This run uses the IHP SG13G2 PDK with a modified .lib file. The gates' delay, capacitance and power values were changed, so the results differ from those of the original IHP SG13G2. The other PDK files (.lef, .gds, wire RC) are unchanged.

==> src/rtl/retire_trace_fifo.sv <==
// Retire-record trace buffer: circular FIFO between the core's retire port and a stallable consumer.
// Optional feature RETIRE_TRACE_SEQ_EN adds a 32-bit retire sequence number to every stored record.
module retire_trace_fifo #(
  parameter int XLEN  = 32,
  parameter int DEPTH = 16
) (
  input  logic                       clk_i,
  input  logic                       rstn_i,
  input  logic                       update_i,
  input  logic [XLEN-1:0]            pc_i,
  input  logic [XLEN-1:0]            instr_i,
  input  logic [4:0]                 reg_addr_i,
  input  logic [XLEN-1:0]            reg_data_i,
  input  logic [XLEN-1:0]            mem_addr_i,
  input  logic [XLEN-1:0]            mem_data_i,
  input  logic                       flush_i,
  output logic                       out_valid_o,
  input  logic                       out_ready_i,
  output logic [XLEN-1:0]            out_pc_o,
  output logic [XLEN-1:0]            out_instr_o,
  output logic [XLEN-1:0]            out_reg_data_o,
  output logic [XLEN-1:0]            out_mem_addr_o,
  output logic [XLEN-1:0]            out_mem_data_o,
  output logic [4:0]                 out_reg_addr_o,
  output logic [31:0]                out_seq_o,
  output logic [$clog2(DEPTH):0]     count_o,
  output logic [15:0]                drop_cnt_o,
  output logic                       overflow_o
);

  localparam int AW = $clog2(DEPTH);
  localparam int PW = AW + 1;
  localparam int RW = 5 * XLEN + 5;

  logic [PW-1:0] wptr_q, wptr_d;
  logic [PW-1:0] rptr_q, rptr_d;
  logic [PW-1:0] count_q, count_d;
  logic          valid_q, valid_d;
  logic [15:0]   drop_q, drop_d;
  logic          ovf_q, ovf_d;
  logic [RW-1:0] head_q, head_d;
  logic [RW-1:0] in_rec;
  logic [RW-1:0] mem_q [DEPTH];
  logic          full, pop, push, drop, head_from_in;

  assign in_rec = {pc_i, instr_i, reg_addr_i, reg_data_i, mem_addr_i, mem_data_i};

  // The head register is loaded from whichever entry sits at the next read pointer;
  // when that entry is the one being written this cycle it comes straight from the inputs.
  always_comb begin
    full   = (count_q == PW'(DEPTH));
    pop    = valid_q & out_ready_i & ~flush_i;
    push   = update_i & ~flush_i & (~full | pop);
    drop   = update_i & ~flush_i & full & ~pop;
    wptr_d = wptr_q + PW'(push);
    rptr_d = rptr_q + PW'(pop);
    drop_d = drop_q;
    if (drop && (drop_q != 16'hFFFF)) begin
      drop_d = drop_q + 16'd1;
    end
    ovf_d = ovf_q | drop;
    if (flush_i) begin
      wptr_d = rptr_q;
      rptr_d = rptr_q;
      drop_d = '0;
      ovf_d  = 1'b0;
    end
    count_d      = wptr_d - rptr_d;
    valid_d      = (count_d != '0);
    head_from_in = push & (rptr_d == wptr_q);
    head_d       = head_q;
    if (head_from_in) begin
      head_d = in_rec;
    end else if (valid_d) begin
      head_d = mem_q[rptr_d[AW-1:0]];
    end
  end

  always_ff @(posedge clk_i or negedge rstn_i) begin
    if (!rstn_i) begin
      wptr_q  <= '0;
      rptr_q  <= '0;
      count_q <= '0;
      valid_q <= 1'b0;
      drop_q  <= '0;
      ovf_q   <= 1'b0;
      head_q  <= '0;
    end else begin
      wptr_q  <= wptr_d;
      rptr_q  <= rptr_d;
      count_q <= count_d;
      valid_q <= valid_d;
      drop_q  <= drop_d;
      ovf_q   <= ovf_d;
      head_q  <= head_d;
    end
  end

  // Storage array needs no reset: only entries between the pointers are ever observed.
  always_ff @(posedge clk_i) begin
    if (push) begin
      mem_q[wptr_q[AW-1:0]] <= in_rec;
    end
  end

`ifdef RETIRE_TRACE_SEQ_EN
  logic [31:0] seq_q, seq_d;
  logic [31:0] head_seq_q, head_seq_d;
  logic [31:0] seq_mem_q [DEPTH];

  // Counts every retire strobe, dropped or not, so gaps in the stream reveal losses.
  always_comb begin
    seq_d      = seq_q + 32'(update_i);
    head_seq_d = head_seq_q;
    if (head_from_in) begin
      head_seq_d = seq_q;
    end else if (valid_d) begin
      head_seq_d = seq_mem_q[rptr_d[AW-1:0]];
    end
  end

  always_ff @(posedge clk_i or negedge rstn_i) begin
    if (!rstn_i) begin
      seq_q      <= '0;
      head_seq_q <= '0;
    end else begin
      seq_q      <= seq_d;
      head_seq_q <= head_seq_d;
    end
  end

  always_ff @(posedge clk_i) begin
    if (push) begin
      seq_mem_q[wptr_q[AW-1:0]] <= seq_q;
    end
  end

  assign out_seq_o = head_seq_q;
`else
  assign out_seq_o = '0;
`endif

  assign {out_pc_o, out_instr_o, out_reg_addr_o, out_reg_data_o, out_mem_addr_o, out_mem_data_o} = head_q;
  assign out_valid_o = valid_q;
  assign count_o     = count_q;
  assign drop_cnt_o  = drop_q;
  assign overflow_o  = ovf_q;

endmodule

==> config.mk <==
export PLATFORM = ihp-sg13g2
export DESIGN_NAME = retire_trace_fifo
export DESIGN_NICKNAME = d
export VERILOG_FILES = /design/src/rtl/retire_trace_fifo.sv
export SDC_FILE = /design/constraint.sdc
export NUM_CORES = 2
export LEC_CHECK = 0
export BUFFER_PORTS_ARGS = -buffer_cell sg13g2_buf_2
export CAP_MARGIN = 20
export CORE_MARGIN = 22
export CORE_UTILIZATION = 45
export CTS_CLUSTER_DIAMETER = 50
export CTS_CLUSTER_SIZE = 5
export DETAILED_ROUTE_END_ITERATION = 6
export GPL_ROUTABILITY_DRIVEN = 0
export LIB_FILES = /design/modified/sg13g2_stdcell_typ_1p20V_25C.lib
export MAX_ROUTING_LAYER = Metal4
export PLACE_DENSITY = 0.63
export SLEW_MARGIN = 20
export SYNTH_ARGS = -nofsm -noshare
export SYNTH_HDL_FRONTEND = slang
export SYNTH_SLANG_ARGS = --single-unit
==> constraint.sdc <==
create_clock -name clk_i -period 2.71 [get_ports clk_i]
set_clock_uncertainty 0.1 [all_clocks]
set_input_delay 0 -clock clk_i [delete_from_list [all_inputs] [get_ports clk_i]]
set_output_delay 0 -clock clk_i [all_outputs]
set_load 0.02 [all_outputs]
==> ihp-sg13g2_excerpts/config.mk <==
# Excerpt of ihp-sg13g2/config.mk
# A value set with ?= is a default, which the design's own settings replace.
export DONT_USE_CELLS += \
sg13g2_lgcp_1 \
sg13g2_sighold \
sg13g2_slgcp_1 \
sg13g2_dfrbp_2
export MIN_ROUTING_LAYER    ?= Metal2
export MAX_ROUTING_LAYER    ?= Metal5
==> ihp-sg13g2_excerpts/tech.lef <==
# Excerpt of ihp-sg13g2/lef/sg13g2_tech.lef
LAYER Metal1
  TYPE ROUTING ;
  DIRECTION HORIZONTAL ;
  PITCH 0.42 ;
  WIDTH 0.16 ;
END Metal1
LAYER Metal2
  TYPE ROUTING ;
  DIRECTION VERTICAL ;
  PITCH 0.48 ;
  WIDTH 0.20 ;
END Metal2
LAYER Metal3
  TYPE ROUTING ;
  DIRECTION HORIZONTAL ;
  PITCH 0.42 ;
  WIDTH 0.20 ;
END Metal3
LAYER Metal4
  TYPE ROUTING ;
  DIRECTION VERTICAL ;
  PITCH 0.48 ;
  WIDTH 0.20 ;
END Metal4
LAYER Metal5
  TYPE ROUTING ;
  DIRECTION HORIZONTAL ;
  PITCH 0.42 ;
  WIDTH 0.20 ;
END Metal5
# Excerpt of ihp-sg13g2/lef/sg13g2_stdcell.lef
SITE CoreSite
  CLASS CORE ;
  SIZE 0.48 BY 3.78 ;
END CoreSite
==> ihp-sg13g2_excerpts/setRC.tcl <==
# Excerpt of ihp-sg13g2/setRC.tcl
# kohm/um and pF/um, for estimates until the routed wires are extracted.
set_layer_rc -layer Metal2 -resistance 2.53519E-03 -capacitance 1.69121E-04
set_layer_rc -layer Metal3 -resistance 1.54329E-03 -capacitance 1.82832E-04
set_layer_rc -layer Metal4 -resistance 6.31424E-04 -capacitance 1.66454E-04
set_layer_rc -layer Metal5 -resistance 6.84051E-04 -capacitance 8.57431E-05
set_wire_rc -signal -resistance 2.07259E-03 -capacitance 1.73072E-04
set_wire_rc -clock -resistance 2.48603E-03 -capacitance 1.44812E-04
==> ihp-sg13g2_excerpts/modified/cells.lib <==
/* Modified .lib (not the original IHP SG13G2 values) */
/* An excerpt, not the whole library; the values are the modified ones that the flow read. Cells:
   for some kinds of gate, the type with the most total area after synthesis. Some cells of the
   worst setup path after synthesis are included. Delay tables are given for some arcs of that path,
   cut to the rows and columns near its slews and loads. Of an arc's conditions, only those that set
   its delay on the path are kept. The other tables are samples, cut to their first index points.
   Everything else is left out. */
/* /design/modified/sg13g2_stdcell_typ_1p20V_25C.lib (modified) */
library (sg13g2_stdcell_typ_1p20V_25C) {
  delay_model : table_lookup;
  capacitive_load_unit (1,pf);
  leakage_power_unit : "1pW";
  time_unit : "1ns";
  voltage_unit : "1V";
  nom_voltage : 1.2;
  power_lut_template (POWER_7x7ds1) {
    variable_1 : input_transition_time;
    variable_2 : total_output_net_capacitance;
  }
  lu_table_template (TIMING_DELAY_7x7ds1) {
    variable_1 : input_net_transition;
    variable_2 : total_output_net_capacitance;
  }
  power_lut_template (passive_POWER_7x1ds1) {
    variable_1 : input_transition_time;
  }
  cell (sg13g2_a21oi_1) {
    area : 9.072;
    cell_leakage_power : 159.123;
    pin (Y) {
      direction : "output";
      function : "!((A1*A2)+B1)";
      max_capacitance : 0.3;
      timing () {
        related_pin : "A1";
        timing_sense : negative_unate;
        timing_type : combinational;
        cell_rise (TIMING_DELAY_7x7ds1) {
          index_1 ("0.0186, 0.0966, 0.174");
          index_2 ("0.001, 0.0234");
          values ( \
            "0.0389355, 0.148323", \
            "0.0602977, 0.175264", \
            "0.0719914, 0.197915" \
          );
        }
      }
    }
    pin (A1) {
      direction : "input";
      capacitance : 0.00412907;
    }
    pin (A2) {
      direction : "input";
      capacitance : 0.0041778;
    }
    pin (B1) {
      direction : "input";
      capacitance : 0.00394326;
    }
  }
  cell (sg13g2_and2_2) {
    area : 10.8864;
    pin (X) {
      direction : "output";
      function : "(A*B)";
      max_capacitance : 0.6;
      timing () {
        related_pin : "B";
        timing_sense : positive_unate;
        timing_type : combinational;
        cell_rise (TIMING_DELAY_7x7ds1) {
          index_1 ("0.0186, 0.0966, 0.174");
          index_2 ("0.001, 0.0468");
          values ( \
            "0.116615, 0.221694", \
            "0.161981, 0.268013", \
            "0.195221, 0.303622" \
          );
        }
      }
    }
    pin (A) {
      direction : "input";
      capacitance : 0.0026148;
    }
    pin (B) {
      direction : "input";
      capacitance : 0.00262982;
    }
  }
  cell (sg13g2_and3_1) {
    area : 12.7008;
    cell_leakage_power : 95.3303;
    pin (X) {
      direction : "output";
      function : "(A*B*C)";
      max_capacitance : 0.3;
    }
    pin (A) {
      direction : "input";
      capacitance : 0.00261179;
    }
    pin (B) {
      direction : "input";
      capacitance : 0.00258984;
    }
    pin (C) {
      direction : "input";
      capacitance : 0.00259815;
    }
  }
  cell (sg13g2_buf_1) {
    area : 7.2576;
    cell_leakage_power : 135.69;
    pin (X) {
      direction : "output";
      function : "A";
      max_capacitance : 0.3;
      internal_power () {
        related_pin : "A";
        rise_power (POWER_7x7ds1) {
          index_1 ("0.0186, 0.0966, 0.174");
          index_2 ("0.001, 0.0234");
          values ( \
            "0.00291435, 0.00312345", \
            "0.00277596, 0.00294735", \
            "0.00279533, 0.00292106" \
          );
        }
      }
    }
    pin (A) {
      direction : "input";
      capacitance : 0.00212759;
    }
  }
  cell (sg13g2_buf_16) {
    area : 45.36;
    pin (X) {
      direction : "output";
      function : "A";
      max_capacitance : 4.8;
      timing () {
        related_pin : "A";
        timing_sense : positive_unate;
        timing_type : combinational;
        cell_rise (TIMING_DELAY_7x7ds1) {
          index_1 ("0.0186, 0.0966");
          index_2 ("0.001, 0.3744");
          values ( \
            "0.0576487, 0.13384", \
            "0.0964183, 0.173839" \
          );
        }
      }
    }
    pin (A) {
      direction : "input";
      capacitance : 0.0160269;
    }
  }
  cell (sg13g2_dfrbpq_1) {
    area : 48.9888;
    cell_leakage_power : 653.46;
    pin (Q) {
      direction : "output";
      function : "IQ";
      max_capacitance : 0.3;
      timing () {
        related_pin : "CLK";
        timing_sense : non_unate;
        timing_type : rising_edge;
        cell_rise (TIMING_DELAY_7x7ds1) {
          index_1 ("0.0186, 0.0966");
          index_2 ("0.001, 0.0234, 0.039");
          values ( \
            "0.148496, 0.210478, 0.251628", \
            "0.184189, 0.246717, 0.287977" \
          );
        }
      }
    }
    pin (CLK) {
      direction : "input";
      capacitance : 0.00296356;
      internal_power () {
        rise_power (passive_POWER_7x1ds1) {
          index_1 ("0.0186, 0.0966");
          values ( \
            "0.00784323, 0.00756895" \
          );
        }
      }
    }
    pin (D) {
      direction : "input";
      capacitance : 0.00151899;
    }
    pin (RESET_B) {
      direction : "input";
      capacitance : 0.00544273;
    }
    ff (IQ,IQN) {
      clear : "RESET_B'";
      clocked_on : "CLK";
      next_state : "D";
    }
  }
  cell (sg13g2_inv_1) {
    area : 5.4432;
    cell_leakage_power : 47.8824;
    pin (Y) {
      direction : "output";
      function : "!(A)";
      max_capacitance : 0.3;
      timing () {
        related_pin : "A";
        timing_sense : negative_unate;
        timing_type : combinational;
        cell_rise (TIMING_DELAY_7x7ds1) {
          index_1 ("0.0186, 0.0966, 0.174");
          index_2 ("0.001, 0.0234");
          values ( \
            "0.0269398, 0.111215", \
            "0.0521818, 0.166866", \
            "0.0647917, 0.210949" \
          );
        }
      }
    }
    pin (A) {
      direction : "input";
      capacitance : 0.00341227;
    }
  }
  cell (sg13g2_mux2_1) {
    area : 18.144;
    cell_leakage_power : 283.29;
    pin (X) {
      direction : "output";
      function : "(!S*A0)+(S*A1)";
      max_capacitance : 0.3;
      timing () {
        related_pin : "A0";
        timing_sense : positive_unate;
        timing_type : combinational;
        cell_rise (TIMING_DELAY_7x7ds1) {
          index_1 ("0.0186, 0.0966");
          index_2 ("0.001, 0.0234, 0.039");
          values ( \
            "0.087094, 0.164946, 0.213881", \
            "0.126244, 0.204463, 0.253504" \
          );
        }
      }
      internal_power () {
        related_pin : "S";
        rise_power (POWER_7x7ds1) {
          index_1 ("0.0186, 0.0966");
          index_2 ("0.001, 0.0234");
          values ( \
            "0.00644451, 0.00671473", \
            "0.00637966, 0.00663618" \
          );
        }
      }
    }
    pin (A0) {
      direction : "input";
      capacitance : 0.00336447;
    }
    pin (A1) {
      direction : "input";
      capacitance : 0.00349038;
    }
    pin (S) {
      direction : "input";
      capacitance : 0.00611088;
    }
  }
  cell (sg13g2_nand2_1) {
    area : 7.2576;
    cell_leakage_power : 82.0581;
    pin (Y) {
      direction : "output";
      function : "!(A*B)";
      max_capacitance : 0.3;
    }
    pin (A) {
      direction : "input";
      capacitance : 0.0031168;
    }
    pin (B) {
      direction : "input";
      capacitance : 0.00321637;
    }
  }
  cell (sg13g2_nand4_1) {
    area : 10.8864;
    pin (Y) {
      direction : "output";
      function : "!(A*B*C*D)";
      max_capacitance : 0.3;
      timing () {
        related_pin : "C";
        timing_sense : negative_unate;
        timing_type : combinational;
        cell_fall (TIMING_DELAY_7x7ds1) {
          index_1 ("0.0966, 0.174, 0.3294");
          index_2 ("0.001, 0.0234, 0.039");
          values ( \
            "0.116372, 0.318683, 0.455129", \
            "0.136267, 0.347619, 0.484835", \
            "0.165653, 0.39959, 0.541187" \
          );
        }
      }
    }
    pin (A) {
      direction : "input";
      capacitance : 0.00310071;
    }
    pin (B) {
      direction : "input";
      capacitance : 0.00325117;
    }
    pin (C) {
      direction : "input";
      capacitance : 0.0032714;
    }
    pin (D) {
      direction : "input";
      capacitance : 0.00323929;
    }
  }
  cell (sg13g2_nor2_1) {
    area : 7.2576;
    cell_leakage_power : 97.8497;
    pin (Y) {
      direction : "output";
      function : "!(A+B)";
      max_capacitance : 0.3;
      timing () {
        related_pin : "A";
        timing_sense : negative_unate;
        timing_type : combinational;
        cell_rise (TIMING_DELAY_7x7ds1) {
          index_1 ("0.0186, 0.0966");
          index_2 ("0.001, 0.0234, 0.039");
          values ( \
            "0.0406895, 0.167729, 0.254815", \
            "0.0636423, 0.197919, 0.285297" \
          );
        }
      }
    }
    pin (A) {
      direction : "input";
      capacitance : 0.00346638;
    }
    pin (B) {
      direction : "input";
      capacitance : 0.00332773;
    }
  }
  cell (sg13g2_o21ai_1) {
    area : 9.072;
    cell_leakage_power : 87.3816;
    pin (Y) {
      direction : "output";
      function : "!((A1+A2)*B1)";
      max_capacitance : 0.3;
      timing () {
        related_pin : "B1";
        timing_sense : negative_unate;
        timing_type : combinational;
        when : "(!A1 * A2)";
        cell_rise (TIMING_DELAY_7x7ds1) {
          index_1 ("0.0186, 0.0966, 0.174");
          index_2 ("0.001, 0.0234");
          values ( \
            "0.030143, 0.119442", \
            "0.0574908, 0.169344", \
            "0.0718891, 0.210967" \
          );
        }
      }
    }
    pin (A1) {
      direction : "input";
      capacitance : 0.00438302;
    }
    pin (A2) {
      direction : "input";
      capacitance : 0.00434278;
    }
    pin (B1) {
      direction : "input";
      capacitance : 0.00417252;
    }
  }
  cell (sg13g2_or3_1) {
    area : 12.7008;
    cell_leakage_power : 138.992;
    pin (X) {
      direction : "output";
      function : "(A+B+C)";
      max_capacitance : 0.3;
      timing () {
        related_pin : "A";
        timing_sense : positive_unate;
        timing_type : combinational;
        cell_rise (TIMING_DELAY_7x7ds1) {
          index_1 ("0.0186, 0.0966, 0.174");
          index_2 ("0.001, 0.0234, 0.039");
          values ( \
            "0.0677842, 0.138807, 0.184702", \
            "0.110714, 0.182151, 0.228004", \
            "0.139901, 0.212484, 0.258298" \
          );
        }
      }
    }
    pin (A) {
      direction : "input";
      capacitance : 0.00352815;
    }
    pin (B) {
      direction : "input";
      capacitance : 0.00343758;
    }
    pin (C) {
      direction : "input";
      capacitance : 0.00326819;
    }
  }
  cell (sg13g2_tiehi) {
    area : 7.2576;
    cell_leakage_power : 45.2916;
    pin (L_HI) {
      direction : "output";
      function : "1";
    }
  }
  cell (sg13g2_xnor2_1) {
    area : 14.5152;
    cell_leakage_power : 142.18;
    pin (Y) {
      direction : "output";
      function : "!(A^B)";
      max_capacitance : 0.3;
    }
    pin (A) {
      direction : "input";
      capacitance : 0.00539692;
    }
    pin (B) {
      direction : "input";
      capacitance : 0.00488478;
    }
  }
  cell (sg13g2_xor2_1) {
    area : 14.5152;
    pin (X) {
      direction : "output";
      function : "(A^B)";
      max_capacitance : 0.3;
      timing () {
        related_pin : "A";
        timing_sense : positive_unate;
        timing_type : combinational;
        when : "!B";
        cell_rise (TIMING_DELAY_7x7ds1) {
          index_1 ("0.174, 0.3294");
          index_2 ("0.001, 0.0234");
          values ( \
            "0.183048, 0.364567", \
            "0.233358, 0.413878" \
          );
        }
      }
    }
    pin (A) {
      direction : "input";
      capacitance : 0.00551546;
    }
    pin (B) {
      direction : "input";
      capacitance : 0.00493019;
    }
  }
}
# results with the modified .lib
* After elaboration in Yosys (flattened, before gate mapping)
Memory sizes are Yosys's and may differ from the RTL's.
Index checks and enable logic that the tools add are counted.
** Operators by class
- Add/subtract/negate cells :: 4
- Equal/unequal tests :: 3
- Muxes and demuxes :: 9
- Bitwise logic cells :: 12
- Reduce and logical (&&, ||, !) cells :: 4
** Operator list (number)
- 165-bit two-way mux :: 2
- 16-bit two-way mux :: 2
- 16-bit by 1-bit adder with 16-bit output (second input constant) :: 1
- 16-bit inequality test (second input constant) :: 1
- 5-bit by 1-bit adder with 5-bit output :: 2
- 5-bit two-way mux :: 2
- 1-bit bitwise AND :: 7
- 5-bit equality test :: 1
- 5-bit equality test (second input constant) :: 1
- 5-bit nonzero test :: 1
- 5-bit subtractor :: 1
- 2-bit nonzero test :: 2
- 1-bit two-way mux :: 3
- 1-bit inverter :: 3
- 1-bit bitwise OR :: 2
- 1-bit logical AND :: 1
** Storage, ports and cells
- Register bits after elaboration :: 198
- Bits in writable memories :: 2640
- Output and inout port bits :: 220
- Memories :: 1
** Memory list
- mem_q :: words 16, width 165, rd ports 1, clocked after memory_dff 0, write ports 1, RTL line 43 : logic [RW-1:0] mem_q [DEPTH];

* Depth between registers and ports, before layout
- Depth in word-level cells :: 10
- Gate-level depth with buffers :: 18
- Depth with buffers taken out :: 10

* Worst setup path before layout
No wires, ideal clock.
- Path kind :: reg-to-reg
- Start :: reg valid_q (netlist: out_valid_o)
- End :: reg head_q[10]
- Library setup time :: 124 ps
- Arrival :: 2089 ps
- Required time :: 2486 ps
- Setup slack :: 397 ps
- Stages on the path, launching flop included :: 17
- Path buffers :: 7
- Clock period less this slack :: 2313 ps
- Cell sequence :: dfrbpq_1 buf_8 and2_2 buf_8 and4_1 buf_4 nand2_2 xor2_1 xor2_1 nand4_1 o21ai_1 buf_2 buf_16 buf_16 buf_16 nand2_2 o21ai_1
** Between the ends
- Longest elaborated chain between the ends :: 9
- Elaborated cells on any way between the ends :: 16
** Ends and longest elaborated chain
- from (decl) :: RTL line 38 : logic valid_q, valid_d;
- from (signal assigned) :: RTL line 92 : valid_q <= valid_d;
- 1-bit bitwise AND * (2 in a row) :: RTL line 52 : pop = valid_q & out_ready_i & ~flush_i;
- 1-bit bitwise OR :: RTL line 53 : push = update_i & ~flush_i & (~full | pop);
- 1-bit bitwise AND :: RTL line 53
- 5-bit by 1-bit adder with 5-bit output :: RTL line 55 : wptr_d = wptr_q + PW'(push);
- 5-bit two-way mux :: RTL line 62 : if (flush_i) begin
- 5-bit subtractor :: RTL line 68 : count_d = wptr_d - rptr_d;
- 5-bit nonzero test :: RTL line 69 : valid_d = (count_d != '0);
- 2-bit nonzero test (no source line)
- to (signal assigned) :: RTL line 87 : head_q <= '0;
- to (signal assigned) :: RTL line 95 : head_q <= head_d;
- to (decl) :: RTL line 41 : logic [RW-1:0] head_q, head_d;
Every way passes the cells marked *; elsewhere a longest branch is shown, timed or not. The select of a mux whose other input is x is not followed.
A chain may end at the register's enable or synchronous reset.

* Final worst setup path
- Start :: reg valid_q (netlist: out_valid_o)
- End :: reg head_q[52]
Same word-level chain as after synthesis.

* Use of the excerpt's cells after synthesis
** Instances and area
- dfrbpq_1 :: number 2838, total area 139030.2 µm²
- mux2_1 :: number 2800, total area 50803.2 µm²
- buf_1 :: number 530, total area 3846.5 µm²
- nor2_1 :: number 515, total area 3737.7 µm²
- o21ai_1 :: number 191, total area 1732.8 µm²
- a21oi_1 :: number 172, total area 1560.4 µm²
- buf_16 :: number 31, total area 1406.2 µm²
- nand2_1 :: number 144, total area 1045.1 µm²
- xnor2_1 :: number 19, total area 275.8 µm²
- xor2_1 :: number 13, total area 188.7 µm²
- and3_1 :: number 6, total area 76.2 µm²
- nand4_1 :: number 6, total area 65.3 µm²
- inv_1 :: number 9, total area 49.0 µm²
- or3_1 :: number 2, total area 25.4 µm²
- and2_2 :: number 1, total area 10.9 µm²
- tiehi :: number 1, total area 7.3 µm²
- other types (22) :: number 1436, total area 33905.4 µm²
- total :: number 8714, total area 237766.0 µm²

* Slew, load and delay along the worst setup path after synthesis
No wires, ideal clock.
** Launch
- Path kind :: reg-to-reg
- Launch clock arrival :: 0.0000 ns
** Arc by arc
- dfrbpq_1 :: timing arc CLK -> Q, transitions rise -> rise, slew at the input 0.0000 ns, output load 0.0282 pF, arc delay 0.2144 ns, output arrival 0.2144 ns
- buf_8 :: timing arc A -> X, transitions rise -> rise, slew at the input 0.1162 ns, output load 0.0127 pF, arc delay 0.1077 ns, output arrival 0.3222 ns
- and2_2 :: timing arc B -> X, transitions rise -> rise, slew at the input 0.0254 ns, output load 0.0082 pF, arc delay 0.1371 ns, output arrival 0.4593 ns
- buf_8 :: timing arc A -> X, transitions rise -> rise, slew at the input 0.0484 ns, output load 0.0232 pF, arc delay 0.0814 ns, output arrival 0.5407 ns
- and4_1 :: timing arc C -> X, transitions rise -> rise, slew at the input 0.0272 ns, output load 0.0036 pF, arc delay 0.2006 ns, output arrival 0.7413 ns
- buf_4 :: timing arc A -> X, transitions rise -> rise, slew at the input 0.0563 ns, output load 0.0159 pF, arc delay 0.1064 ns, output arrival 0.8476 ns
- nand2_2 :: timing arc B -> Y, transitions rise -> fall, slew at the input 0.0358 ns, output load 0.0048 pF, arc delay 0.0526 ns, output arrival 0.9003 ns
- xor2_1 :: timing arc B -> X, transitions fall -> rise, slew at the input 0.0338 ns, output load 0.0140 pF, arc delay 0.1822 ns, output arrival 1.0824 ns
- xor2_1 :: timing arc A -> X, transitions rise -> rise, slew at the input 0.1962 ns, output load 0.0124 pF, arc delay 0.2823 ns, output arrival 1.3647 ns
- nand4_1 :: timing arc C -> Y, transitions rise -> fall, slew at the input 0.1944 ns, output load 0.0041 pF, arc delay 0.1694 ns, output arrival 1.5340 ns
- o21ai_1 :: timing arc B1 -> Y, transitions fall -> rise, slew at the input 0.1075 ns, output load 0.0025 pF, arc delay 0.0673 ns, output arrival 1.6013 ns
- buf_2 :: timing arc A -> X, transitions rise -> rise, slew at the input 0.0768 ns, output load 0.0245 pF, arc delay 0.1240 ns, output arrival 1.7253 ns
- buf_16 :: timing arc A -> X, transitions rise -> rise, slew at the input 0.0640 ns, output load 0.0884 pF, arc delay 0.0982 ns, output arrival 1.8235 ns
- buf_16 :: timing arc A -> X, transitions rise -> rise, slew at the input 0.0386 ns, output load 0.1141 pF, arc delay 0.0908 ns, output arrival 1.9143 ns
- buf_16 :: timing arc A -> X, transitions rise -> rise, slew at the input 0.0440 ns, output load 0.0643 pF, arc delay 0.0832 ns, output arrival 1.9975 ns
- nand2_2 :: timing arc B -> Y, transitions rise -> fall, slew at the input 0.0318 ns, output load 0.0041 pF, arc delay 0.0492 ns, output arrival 2.0468 ns
- o21ai_1 :: timing arc B1 -> Y, transitions fall -> rise, slew at the input 0.0457 ns, output load 0.0015 pF, arc delay 0.0418 ns, output arrival 2.0886 ns
** End of the path
- Arrival :: 2.0886 ns
- Required time :: 2.4860 ns
- Setup slack :: 0.3974 ns

# results with the modified .lib
==> impl_metrics.toml <==
[logic_synthesis]
seq_area_frac_synth_pct = 58.5
synth_cell_types = 38
syn-cell-area_sq_um = 238000
yosys_warnings = 1
postSynthAreaPerCell_sq_um = 27.3
synth-seq-cells = 2838
syn_inst = 8714

[clock_tree]
cts.sinks = 2838
cts_tree = "done"
insertion_delay_ns = 0.56
cts_buffers = 792
h-tree-depth = 7
root_buffer = "buf_16"
clk_path_buf_depth = 5
path_clk_slew_ns = 0.02

[timing]
fin_crit_sh_pct = 94.7
final_max_slew_viol_count = 0
finalSetupViolCount = 0
worst_slew_pin_slew_ns = 0.565
post-route-min-period_ns = 2.57
holdWs_ns = 0.151
drv_fanout = 4
clock.fmax_mhz = 390
hold_viol = 0
slew_headroom_pct = 77.5

[critical_path]
path_delay_family = "buffers and inverters"
cp.required_ns = 3.04
startpoint_type = "flop"
critical_path_peak_fanout = 8
cp.arrival_ns = 2.90
path_buf_inv = 7
cpPeakStageDelay_ns = 0.23
crit_top_cell = "buf_1"
critPathKind = "reg -> reg"
setup.worst_path.end_class = "flop"
crit_chain = "and2_2, nand3_1, xor2_1, buf_1, buf_4, nand3_1, a221oi_1, nand4_1, o21ai_1, buf_1, buf_8, buf_4, buf_2, buf_1, nand2_2, o21ai_1"
crit_slowest_cell = "a221oi_1"

[detailed_routing]
drc = 0
num_vias = 79818
dr.first_iter.drc_count = 3088
wl_microns = 482000
drt.antenna.violating_nets = 0
drt-metal2-wl_microns = 258000
vias_per_cell = 5.87
drt-pass1-iter-count = 5
wl_metal4_microns = 6360
post_drt_wl_per_cell_microns = 35.4
metal3_length_microns = 217000

[floorplan]
initial_core_util_pct = 45.1
n_tap_cell = 0
fp.dieW_microns = 771
rows = 192
die_h_microns = 771
io_pins = 390
coreArea_sq_um = 527000
dieArea_sq_um = 594000

[pwr]
internal-power_w = 0.101
finalPower_w = 0.146
leakagePower_nw = 14700
p_switching_w = 0.0454
p_per_area_nw_per_um2 = 472
p_comb_share_pct = 28.9
peakVddDrop_mv = 10.9
p_clk_share_pct = 27.2
seq_power_share_pct = 43.9
switching_share_pct = 31.1

[cells_and_area]
most-common-layout-cells = "2838 x dfrbpq_1, 2800 x mux2_1, 2640 x tiehi"
fill_cells = 24716
multi_input_area_sq_um = 88000
regArea_sq_um = 139000
layout_commonest_cell = "dfrbpq_1"
area.growth.synth_to_final_pct = 30.3
fin_nets = 13607
drive_above_1_share_pct = 14.3

[global_route]
metal3_usage_pct = 17.0
grt_usage_pct = 14.1
grt_max_degree = 17
top_usage_layer = "Metal2"
grt.metal4_usage_pct = 0.123
grt_pass1_vias = 89969
grt_first_pass_wirelength_microns = 716000
grt_overflow_total = 0
use_metal2_pct = 24.6
antenna_found_initial = 12

[placed_design]
io_buffers = 357
dpl.hpwl_microns = 355000

[status]
run_status = "complete, but fails checks"
violations = "max-fanout violations"

[job]
drv_cap = 0

[worst_hold_path]
hold_class = "in -> async"
kinds of logic after synthesis:
kind of cell | Yosys count | share of synthesized area [%]
multiplexers | 3457 | 31.9
buffers and inverters | 1041 | 4.55
XOR/XNOR | 32 | 0.195
other | 2 | 0.00610
flip-flops | 2838 | 58.5
AO/OA/AOI/OAI | 380 | 1.47
AND/OR/NAND/NOR | 964 | 3.40
final timing paths:
kind	slack [ns]	endpoint	from	cells after the start
min	0.15	head_q[126]	rstn_i	2
max in group asynchronous	1.63	head_q[76]	rstn_i	4
min in group clk_i	0.18	head_q[61]	head_q[61]	2
max reg2reg	0.14	head_q[52]	out_valid_o	16
min reg2reg	0.18	head_q[61]	head_q[61]	2
max	0.14	head_q[52]	out_valid_o	16
state kept, by name, indices dropped and copies added (netlist names):
name and cells:
mem_q 2640, count_o 5, wptr_q 5, overflow_o 1
rptr_q 5, out_valid_o 1, drop_cnt_o 16, head_q 165
what timing repair did:
action	in CTS	in global routing
setup buffers	1	22
hold endpoints to repair	2830	15
resized for setup	3	53
hold buffers	367	6
setup endpoints to repair	16	146
pin swaps	2	14
metrics by stage:
step                      setup WS, ns  util [%]  instance area (sq um)  instances  TNS (ns)
after floorplan                  0.397         -                 257000      11384         0
after global placement        0.000633      50.1                 264000      12246         0
after detailed placement       -0.0463      50.1                 264000      12247    -0.233
after CTS                      0.00165      58.6                 309000      13544         0
after global routing           -0.0495      58.7                 310000      13580    -0.634
final                            0.144      58.7                 310000      13591         0
synth_stat cells, drive strengths merged:
master,instances,area (sq um)
nor2b,11,103
or2,2,18.1
a221oi,5,72.6
nor4,164,1790
mux4,657,25000
inv,12,81.6
xor2,13,189
xnor2,19,276
a21oi,172,1560
and3,6,76.2
nor2,515,3740
nor3,8,94.3
nand3b,4,50.8
a21o,5,63.5
nand2,215,1820
tielo,1,7.26
and4,5,72.6
o21ai,191,1730
dfrbpq,2838,139000
nand2b,6,54.4
nand3,13,118
buf,1029,10700
or3,2,25.4
tiehi,1,7.26
a22oi,7,75.9
mux2,2800,50800
nand4,6,65.3
and2,7,65.3
routing by layer:
metal   up-vias  share of wire, %
Metal1    41647                 -
Metal2    37430                54
Metal3      741                45
Metal4        0               1.3
Metal5        -                 0
layout make-up:
type                       count  area share (%)
antenna                       19          0.0334
timing repair buffer        2288            7.88
multi-input combinational   4833            28.4
tie                         2672            6.26
inverter                      12          0.0269
clock inverter                77           0.144
clock buffer                 852            12.4
sequential                  2838            44.9
power by group through the flow:
| stage | Combinational (W) | Clock [W] | Sequential (W) |
|---|---|---|---|
| after floorplan | 0.0304 | 0 | 0.0626 |
| after global placement | 0.0414 | 0 | 0.0639 |
| after detailed placement | 0.0418 | 0 | 0.0646 |
| after CTS | 0.0425 | 0.0401 | 0.0643 |
| after global routing | 0.0459 | 0.0420 | 0.0655 |
| final | 0.0422 | 0.0398 | 0.0642 |
Power figures use the tool's default switching activity.
